### src/rtl/mem_access_sequencer.sv
// Byte-serial memory access sequencer.
// Receives a command frame over a byte stream, stalls the CPU pipeline, issues a
// single instruction/data memory request, and returns an ack, read data or an
// error byte over a handshaked byte stream.
module mem_access_sequencer #(
  parameter int unsigned RX_TIMEOUT = 50000,
  parameter int unsigned RSP_WAIT   = 4
) (
  input  logic        clk,
  input  logic        reset,
  input  logic        rx_valid,
  input  logic [7:0]  rx_byte,
  output logic        tx_valid,
  output logic [7:0]  tx_byte,
  input  logic        tx_ready,
  output logic        cpu_enable,
  output logic        write_mem_req,
  output logic        rw_flag,
  output logic        target_mem_type,
  output logic [8:0]  target_addr,
  output logic [31:0] wr_data,
  input  logic        instr_rsp_ready,
  input  logic [41:0] instr_rsp_data,
  input  logic        data_rsp_ready,
  input  logic [41:0] data_rsp_data,
  output logic        busy
);

  localparam int unsigned GAP_W  = $clog2(RX_TIMEOUT + 1);
  localparam int unsigned WAIT_W = $clog2(RSP_WAIT + 1);
  localparam logic [GAP_W-1:0]  GAP_LAST  = GAP_W'(RX_TIMEOUT - 1);
  localparam logic [WAIT_W-1:0] WAIT_LAST = WAIT_W'(RSP_WAIT - 1);

  localparam logic [2:0] IDLE     = 3'd0;
  localparam logic [2:0] ADDR     = 3'd1;
  localparam logic [2:0] DATA     = 3'd2;
  localparam logic [2:0] HALT     = 3'd3;
  localparam logic [2:0] ISSUE    = 3'd4;
  localparam logic [2:0] WAIT_RSP = 3'd5;
  localparam logic [2:0] SEND     = 3'd6;

  // What the SEND state is transmitting
  localparam logic [1:0] TX_ACK = 2'd0;
  localparam logic [1:0] TX_ERR = 2'd1;
  localparam logic [1:0] TX_RSP = 2'd2;

  logic [2:0]        state;
  logic [GAP_W-1:0]  gap_cnt;
  logic [1:0]        byte_cnt;
  logic [WAIT_W-1:0] wait_cnt;
  logic [41:0]       rsp_q;
  logic [1:0]        tx_kind;
  logic [2:0]        tx_idx;
  logic              tx_last;
  logic              sel_ready;
  logic [41:0]       sel_data;

  // Only the response port matching the latched memory type is observed
  assign sel_ready = target_mem_type ? instr_rsp_ready : data_rsp_ready;
  assign sel_data  = target_mem_type ? instr_rsp_data  : data_rsp_data;
  assign tx_last   = (tx_kind != TX_RSP) || (tx_idx == 3'd5);

  // Frame reception, request sequencing and transmit progress
  always_ff @(posedge clk or posedge reset) begin
    if (reset) begin
      state           <= IDLE;
      rw_flag         <= 1'b0;
      target_mem_type <= 1'b0;
      target_addr     <= '0;
      wr_data         <= '0;
      gap_cnt         <= '0;
      byte_cnt        <= '0;
      wait_cnt        <= '0;
      rsp_q           <= '0;
      tx_kind         <= TX_ACK;
      tx_idx          <= '0;
    end else begin
      case (state)
        IDLE: begin
          if (rx_valid) begin
            rw_flag         <= rx_byte[7];
            target_mem_type <= rx_byte[6];
            target_addr[8]  <= rx_byte[0];
            gap_cnt         <= '0;
            state           <= ADDR;
          end
        end
        ADDR: begin
          if (rx_valid) begin
            target_addr[7:0] <= rx_byte;
            gap_cnt          <= '0;
            byte_cnt         <= '0;
            state            <= rw_flag ? DATA : HALT;
          end else if (gap_cnt == GAP_LAST) begin
            gap_cnt <= '0;
            state   <= IDLE;
          end else begin
            gap_cnt <= gap_cnt + 1'b1;
          end
        end
        DATA: begin
          if (rx_valid) begin
            wr_data  <= {wr_data[23:0], rx_byte};
            gap_cnt  <= '0;
            byte_cnt <= byte_cnt + 1'b1;
            if (byte_cnt == 2'd3) state <= HALT;
          end else if (gap_cnt == GAP_LAST) begin
            gap_cnt <= '0;
            state   <= IDLE;
          end else begin
            gap_cnt <= gap_cnt + 1'b1;
          end
        end
        HALT: state <= ISSUE;
        ISSUE: begin
          wait_cnt <= '0;
          tx_idx   <= '0;
          tx_kind  <= TX_ACK;
          state    <= rw_flag ? SEND : WAIT_RSP;
        end
        WAIT_RSP: begin
          if (sel_ready) begin
            rsp_q   <= sel_data;
            tx_kind <= TX_RSP;
            state   <= SEND;
          end else if (wait_cnt == WAIT_LAST) begin
            tx_kind <= TX_ERR;
            state   <= SEND;
          end else begin
            wait_cnt <= wait_cnt + 1'b1;
          end
        end
        SEND: begin
          if (tx_ready) begin
            if (tx_last) state <= IDLE;
            else         tx_idx <= tx_idx + 1'b1;
          end
        end
        default: state <= IDLE;
      endcase
    end
  end

  // State-decoded outputs so reset takes effect without waiting for a clock
  always_comb begin
    busy          = (state != IDLE);
    cpu_enable    = (state == IDLE) || (state == ADDR) || (state == DATA);
    write_mem_req = (state == ISSUE);
    tx_valid      = (state == SEND);
  end

  // Transmit byte mux; zero outside SEND
  always_comb begin
    tx_byte = 8'h00;
    if (state == SEND) begin
      case (tx_kind)
        TX_ACK: tx_byte = 8'hA5;
        TX_ERR: tx_byte = 8'hEE;
        default: begin
          case (tx_idx)
            3'd0:    tx_byte = {6'b0, rsp_q[41:40]};
            3'd1:    tx_byte = rsp_q[39:32];
            3'd2:    tx_byte = rsp_q[31:24];
            3'd3:    tx_byte = rsp_q[23:16];
            3'd4:    tx_byte = rsp_q[15:8];
            3'd5:    tx_byte = rsp_q[7:0];
            default: tx_byte = 8'h00;
          endcase
        end
      endcase
    end
  end

endmodule

### config.mk
export PLATFORM = asap7
export DESIGN_NAME = mem_access_sequencer
export DESIGN_NICKNAME = d
export VERILOG_FILES = /design/src/rtl/mem_access_sequencer.sv
export SDC_FILE = /design/constraint.sdc
export NUM_CORES = 1
export LEC_CHECK = 0
export BUFFER_PORTS_ARGS = -buffer_cell BUFx2_ASAP7_75t_R
export CAP_MARGIN = 15
export CORE_ASPECT_RATIO = 2
export CORE_MARGIN = 1.5
export CORE_UTILIZATION = 51
export CORNER = TC
export DETAILED_ROUTE_END_ITERATION = 12
export PLACE_DENSITY = 0.76
export SYNTH_ARGS = -nofsm -noshare
export SYNTH_HDL_FRONTEND = slang
export SYNTH_SLANG_ARGS = --single-unit
### constraint.sdc
# times in ps, capacitances in fF
create_clock -name clk -period 350 [get_ports clk]
set_input_delay 17.5 -clock clk [delete_from_list [all_inputs] [get_ports clk]]
set_output_delay 17.5 -clock clk [all_outputs]
set_load 3 [all_outputs]
=== Word-level counts from Yosys, hierarchy flattened ===
Index checks and enable logic that the tools add are counted.

* Flip-flop bits (word level): 114
* Input port bits: 98
* Output and inout bits: 55
* Word-level logic and storage cells: 97

* Add/subtract/negate cells: 4
* Eq/ne operators: 26
* Muxes and demuxes: 33
* Reduce and logical (&&, ||, !) cells: 22

{| class="wikitable"
|+ Operators by type and width
! cell !! number
|-
| $mux W16 || 3
|-
| $pmux W8 S6 || 1
|-
| $mux W42 || 1
|-
| $mux W3 || 13
|-
| $pmux W16 S2 || 1
|-
| $pmux W3 S7 || 1
|-
| $add A16 B1 Y16 const B || 1
|-
| $eq A16 B16 Y1 const B || 1
|-
| $pmux W8 S2 || 1
|-
| $eq A3 B2 Y1 const B || 5
|-
| $eq A3 B3 Y1 const B || 5
|-
| $ne A2 B2 Y1 const B || 7
|-
| $pmux W3 S2 || 2
|-
| $reduce_and A2 Y1 || 6
|-
| $mux W2 || 5
|-
| $reduce_and A3 Y1 || 3
|-
| $mux W8 || 1
|-
| $pmux W2 S2 || 2
|-
| $reduce_bool A2 Y1 || 4
|-
| $add A3 B1 Y3 const B || 2
|-
| $eq A3 B1 Y1 const B || 2
|-
| $logic_not A3 Y1 || 2
|-
| $ne A3 B3 Y1 const B || 2
|-
| $reduce_and A5 Y1 || 1
|-
| other kinds (9) || 13
|}

=== Depth between registers and ports, before layout ===
Gate-level depths: netlist of the first run.

* Depth after elaboration: 5
* Mapped depth: 8
* Gate-level depth less buffers: 6

=== Worst setup path after synthesis of the first run ===
No wires, ideal clock.

* Kind: register -> register
* Start point: register gap_cnt[2]
* End point: register gap_cnt[15]
* Setup time: 8.0 ps
* Arrival time: 280.4 ps
* Required time: 342.0 ps
* Setup slack: 61.6 ps
* Cell stages (with the launch flop): 7
* Buffers on the path: 1
* Clock period less this slack: 288.4 ps
* Cells stage by stage: DFFASRHQNx1 > OR4x1 > OR5x1 > OR3x1 > AO21x2 > BUFx6f > AND2x2

* Word-level cells in the longest chain between the ends: 4
* Elaborated cells on any way between the ends: 5
* Classes of those cells: add/sub: 1; eq/ne: 1; mux: 3

{| class="wikitable"
|+ Ends and longest elaborated chain
! what !! line !! RTL
|-
| start: declaration || 48 || <nowiki>logic [GAP_W-1:0] gap_cnt;</nowiki>
|-
| start signal: assignment || 98 || <nowiki>gap_cnt <= gap_cnt + 1'b1;</nowiki>
|-
| start signal: assignment || 111 || <nowiki>gap_cnt <= gap_cnt + 1'b1;</nowiki>
|-
| $add A16 B1 Y16 or $eq A16 B16 Y1 (tied branches) || n/a ||
|-
| $mux W16 (*) || 94, 107 ||
|-
| $mux W16 (*) || 89 || <nowiki>if (rx_valid) begin</nowiki>
|-
| $pmux W16 S2 (*) || 78 || <nowiki>case (state)</nowiki>
|}

Every way passes the cells marked *; elsewhere a longest branch is shown, timed or not.
A chain may end at the register's enable or synchronous reset.

=== Final worst setup path of the first run ===
* Start point: register tx_idx[0]
* End point: output tx_byte[6]

* Word-level cells in the longest chain between the ends: 4
* Elaborated cells on any way between the ends: 9
* Classes of those cells: eq/ne: 5; mux: 3; reduce/logical: 1

{| class="wikitable"
|+ Ends and longest elaborated chain
! what !! line !! RTL
|-
| start: declaration || 53 || <nowiki>logic [2:0] tx_idx;</nowiki>
|-
| start signal: assignment || 136 || <nowiki>else tx_idx <= tx_idx + 1'b1;</nowiki>
|-
| $eq A3 B3 Y1, or another cell as far along || 160 || <nowiki>case (tx_idx)</nowiki>
|-
| $pmux W8 S6 (*) || 160 ||
|-
| $pmux W8 S2 (*) || 156 || <nowiki>case (tx_kind)</nowiki>
|-
| $mux W8 (*) || 155 || <nowiki>if (state == SEND) begin</nowiki>
|-
| end: declaration || 14 || <nowiki>output logic [7:0] tx_byte,</nowiki>
|}

Marked as above.

==> metrics.yaml, run 1 <==
status: "finished, final reports clean"
drtPass1Iterations: 4
whs_ps: 6.16
r2r_cells: 8
drt_iter0_markers: 236
cts_buffer_depth: 2
syn_area_um2: 93.2
area_delta_synth_final_pct: 43.5
crit_fanout: 8
cpMaxStageDelayCell: "DFFASRHQNx1"
setup_viol: 0
power.total_mw: 2.33
slowest_delay_ps: 70
finalCritPeriodShare_pct: 99.0
grt_pass1_wl_um: 3760
grt_setup_unrepaired: "yes"
tightestPinTransition_ps: 173
startpoint_type: "flip-flop"
cts_root_buffer: "BUFx4"
wirelength_um: 2380
slew_headroom_pct: 45.8
critPathArrivalTime_ps: 329
path_buf_inv: 3
cts_made_buffers: 17
layout_min_cycle_time_ps: 347
io_buffers: 152
synth_cell_types: 36
dp_hpwl_um: 1650
worstSetupPathType: "reg2out"
end_kind: "output port"
htree_levels: 4
die_h_um: 22.1
final_common_cell: "BUFx2"
fin_setup_tns_ps: 0
critical_path_cell_count: 7
n_antenna_cell: 0
initial_core_util_pct: 51.9
fin_worst_skew_ps: 6.00
grt_pass1_vias: 7909
yosys_warnings: 1
fp-row-count: 70
grt-ovfl-total: 0
drv_cap: 0
ys_seq_area_share_pct: 46.3
vias: 8092
hold_path.class: "in2reg"
vias_per_cell: 6.21
drc: 0
cp_cell_sequence: "BUFx6f -> OR3x2 -> BUFx6f -> OAI22x1 -> AO21x1 -> OA21x2 -> BUFx6f"
final_cell_area_um2: 134
m3_wirelength_um: 1340
routabilityCongestion: 0.547
synth_area_per_cell_um2: 0.139
p_per_area_nw_per_um2: 17400
final_cell_mix: "BUFx2 (353), DFFASRHQNx1 (114), TIEHIx1 (114)"
core_um2: 180
cpMostUsedCell: "BUFx6f"
cts_sinks: 114
finalMaxSlewViolations: 0
grt_max_degree: 81
layout-drive-gt1-share_pct: 50.5
clk_latency_ps: 84
hold_violations: 0
grt_usage_pct: 10.4
worstHoldPathCells: 6
ir_worst_vdd_v: 0.00623
fmaxAchievable_mhz: 2890
m4WireLength_um: 192
synth_seq_cells: 114
wl_m2_um: 701
path_clk_slew_ps: 15
fp.dieW_um: 12.6
design.die.area_um2: 278
antenna_left: 0
cts_tree: "done"
io_pins: 153
routedWlPerCell_um: 1.83
power_leakage_nw: 106
crit_family: "buffers and inverters"
synthCells: 672
fin_nets: 1248
place_area_um2: 112
required_ps: 333
synth_stat cells, drive strengths merged:
cell type / instances / area share (%)
OA211: 51 / 6.4
NAND2: 88 / 8.3
AND4: 1 / 0.11
OA21: 58 / 6.3
AO32: 2 / 0.25
AO221: 2 / 0.31
XOR2: 4 / 0.69
AO21: 29 / 2.7
DFFASRHQN: 114 / 46
AOI21: 51 / 6.4
OA22: 3 / 0.47
OR5: 3 / 0.38
OAI22: 7 / 1.1
BUF: 39 / 3.2
NOR2: 4 / 0.38
AND2: 23 / 2.2
AOI211: 1 / 0.19
OA33: 1 / 0.16
TIEHI: 1 / 0.047
OR2: 15 / 1.4
OA31: 2 / 0.47
AND3: 19 / 1.8
OR3: 18 / 1.7
AO22: 1 / 0.14
AND5: 1 / 0.13
INV: 110 / 5.2
OR4: 9 / 0.99
NOR3: 2 / 0.34
AO31: 1 / 0.25
OA222: 3 / 0.56
OAI21: 9 / 1.1
final cells by class:
class	instances	area, µm²
multi-input cells	408	42.2
clock buffers	22	4.23
clock inverters	10	0.875
inverters	110	4.94
well taps	140	4.08
fillers	845	45.9
flip-flops and latches	114	43.2
repair buffers	385	29.2
tie cells	114	4.99
logic make-up (layout without fill, tap and decap cells):
kind of cell | Yosys count | count (layout) | share of synthesized area (%)
AO/OA/AOI/OAI | 221 | 221 | 26.9
AND/OR/NAND/NOR | 183 | 183 | 17.6
buffers and inverters | 149 | 527 | 8.44
flip-flops | 114 | 114 | 46.3
XOR/XNOR | 4 | 4 | 0.688
other | 1 | 114 | 0.0469
path summary, 6_finish.rpt:
| path | start | end | slack [ps] |
|---|---|---|---|
| setup reg to reg | target_mem_type$_DFFE_PP0P_ | rsp_q[3]$_DFFE_PP0P_ | 18 |
| setup / recovery | tx_idx[0]$_DFFE_PP0P_ | tx_byte[6] | 3 |
| max in group asynchronous | reset | rsp_q[2]$_DFFE_PP0P_ | 227 |
| hold reg to reg | tx_kind[0]$_DFFE_PP0P_ | tx_kind[0]$_DFFE_PP0P_ | 64 |
| hold / removal | instr_rsp_data[21] | rsp_q[21]$_DFFE_PP0P_ | 6 |
| min in group asynchronous | reset | wr_data[27]$_DFFE_PP0P_ | 9 |
worst register-to-register path: stages (launching register included):
cell,delay [ps]
DFFASRHQNx1,67
AND2x2,32
AO21x1,36
AND2x2,30
BUFx6f,27
OA211x2,62
BUFx2,23
AOI21x1,12
BUFx2,23
per-stage QoR:
step           instances  worst slack, ps  utilization (%)
6_report            1303             3.43             74.5
5_1_grt             1303            -4.34             74.5
4_1_cts             1293            -9.28             73.8
3_5_place_dp        1056             34.8             62.5
3_3_place_gp        1056             38.3             62.5
2_1_floorplan        785             27.6                -
registers in the layout, indices dropped and copies added, names as in the netlist:
signal / cells
rsp_q: 42
rw_flag: 1
target_addr: 9
gap_cnt: 16
tx_idx: 3
tx_kind: 2
state: 3
target_mem_type: 1
byte_cnt: 2
wait_cnt: 3
wr_data: 32
routing by layer:
metal	vias up	global-route usage (%)	share of wire, %
M6	2	0	0
M4	116	3.10	8.1
M5	4	4.03	6.1
M1	3097	-	-
M7	-	0	0
M2	4397	18.6	29
M3	476	24.5	56
where the power goes:
part,switching (mW),internal [mW]
clock,0.176,0.261
sequential,0.130,0.607
combinational,0.576,0.578
total,0.882,1.45
what timing repair did:
action / in CTS / in global routing
pin swaps: 0 / 6
setup endpoints to repair: 8 / 7
hold buffers: 204 / 0
resized for setup: 5 / 10
endpoints found under the hold margin: 110 / 0
setup buffers: 1 / 10
No activity file was read; power rests on OpenSTA's default activity.
==> inputs of run 2 (changes only) <==
Settings changed: CORE_UTILIZATION 51 to 50, PLACE_DENSITY 0.76 to 0.75.
==> run 2 against run 1 <==
  * Non-clock buffer count fell by 3
  * Combinational power about the same
  * The run now ends with negative setup slack unresolved
  * Critical path depth shrank 1
  * Die area is 1.6% higher
  * Clock skew is 0.40 ps lower
  * Register-to-register slack worse by 7 ps
  * Sequential power about the same
  * Sequential cell count unchanged
  * Via count down 0.23%
  * First-iteration DRC count is 31% lower
==> metrics.yaml, run 2 (synthesized netlist as in run 1, its figures left out) <==
cp_cell_sequence: "BUFx3 -> OR3x2 -> OA22x2 -> OA211x2 -> AOI21x1 -> BUFx3"
rr_startpoint: "target_mem_type$_DFFE_PP0P_"
layout_min_cycle_time_ps: 350
largest_reg_flops: 42
end_kind: "output port"
fp-row-count: 71
p_per_area_nw_per_um2: 17400
fin_setup_tns_ps: -0.0333
worstSetupPathType: "reg2out"
clk_latency_ps: 83
startpoint_type: "flip-flop"
crit_family: "compound AO/OA/AOI/OAI gates"
drtPass1Iterations: 4
p_clk_share_pct: 18.8
design.die.area_um2: 282
tightestPinTransition_ps: 162
combPwrFrac_pct: 49.6
finalMaxSlewViolations: 0
dp_hpwl_um: 1680
grt_usage_pct: 10.2
fp.dieW_um: 12.7
switching_share_pct: 37.3
slew_headroom_pct: 49.3
hold_path.class: "in2reg"
path_buf_inv: 2
grt-ovfl-total: 0
critPathArrivalTime_ps: 333
fin_nets: 1245
path_clk_slew_ps: 14
largestRegisters: "rsp_q (42), wr_data (32), gap_cnt (16)"
required_ps: 333
power.total_mw: 2.32
grt_setup_unrepaired: "yes"
routedWlPerCell_um: 1.81
drv_cap: 0
p_seq_share_pct: 31.6
setup_ws_ps: -0.0333
crit_fanout: 6
cts_tree: "done"
vias_per_cell: 6.20
grt_pass1_wl_um: 3810
intPower_mw: 1.46
area_delta_synth_final_pct: 43.0
wirelength_um: 2350
routabilityCongestion: 0.546
drc: 0
worstSetupStartpoint: "tx_idx[1]$_DFFE_PP0P_"
cts_sinks: 114
grt_max_degree: 58
slowest_delay_ps: 64
final_cell_mix: "BUFx2 (355), DFFASRHQNx1 (114), TIEHIx1 (114)"
core_um2: 184
fmaxAchievable_mhz: 2860
n_antenna_cell: 0
violations: "negative setup slack"
ir_worst_vdd_v: 0.00550
cts_made_buffers: 17
htree_levels: 4
drt_iter0_markers: 163
cts_root_buffer: "BUFx4"
fin_worst_skew_ps: 5.59
hold_violations: 0
top_register: "rsp_q"
cts_buffer_depth: 2
vias: 8073
cpMostUsedCell: "BUFx3"
min-delay-start: "instr_rsp_ready"
initial_core_util_pct: 50.6
io_pins: 153
io_buffers: 152
cpMaxStageDelayCell: "DFFASRHQNx1"
final_common_cell: "BUFx2"
layout-drive-gt1-share_pct: 50.3
power_leakage_nw: 105
die_h_um: 22.3
setup_viol: 1
status: "complete, but fails checks"
grt_pass1_vias: 7873
finalCritPeriodShare_pct: 100
power_switching_uw: 867
antenna_left: 0
## run 2: worst paths after layout
check,end,slack (ps),depth (start not counted)
max in group asynchronous,rsp_q[38]$_DFFE_PP0P_,235,5
worst max register to register,rsp_q[23]$_DFFE_PP0P_,11,8
min in group asynchronous,rsp_q[17]$_DFFE_PP0P_,4,4
worst max-delay path,tx_byte[0],-0.03,6
worst min register to register,tx_kind[0]$_DFFE_PP0P_,61,1
worst min-delay path,wait_cnt[0]$_DFFE_PP0P_,3,5
## run 2: layout make-up
type	instances	area, µm²
fillers	936	50.9
inverters	110	4.94
multi-input cells	408	42.2
tie cells	114	4.99
repair buffers	382	28.6
flip-flops and latches	114	43.2
clock buffers	26	4.65
well taps	142	4.14
clock inverters	6	0.496
## run 2: what timing repair did
action / CTS / global route
endpoints found under the hold margin: 114 / 0
gates resized for setup: 6 / 0
setup buffers: 6 / 2
hold buffers: 200 / 0
endpoints found under the setup margin: 8 / 6
pin swaps: 4 / 0
## run 2: worst reg2reg max path, stage by stage, from the launching register on
cell,delay (ps)
DFFASRHQNx1,67
AND2x2,32
AO21x1,36
AND2x2,50
BUFx3,39
OA211x2,38
BUFx2,22
AOI21x1,13
BUFx2,22
## run 2: per-layer routing
metal,GRT usage [%],wire length [µm],vias up
M1,-,-,3091
M7,0,0,-
M3,23.4,1310,467
M6,0,0,2
M5,4.03,130,2
M2,18.9,703,4398
M4,3.14,203,113
## run 2: power groups by stage
stage	combinational [mW]	sequential (mW)	clock, mW
final	1.15	0.734	0.436
after global routing	1.21	0.743	0.454
after CTS	1.14	0.736	0.439
after detailed placement	0.979	0.754	0
after global placement	0.971	0.751	0
after floorplan	0.804	0.717	0
## run 2: metrics by stage
step	hold slack [ps]	cells	utilization (%)	setup WS, ps	instance area, µm²
6_report	3.29	1302	72.4	-0.0333	133
5_1_grt	1.35	1302	72.4	-10.1	133
4_1_cts	1.34	1300	72.3	-0.404	133
3_5_place_dp	46.1	1062	61.1	32.9	113
3_3_place_gp	46.1	1062	61.1	34.4	113
2_1_floorplan	28.2	785	-	27.6	98.2
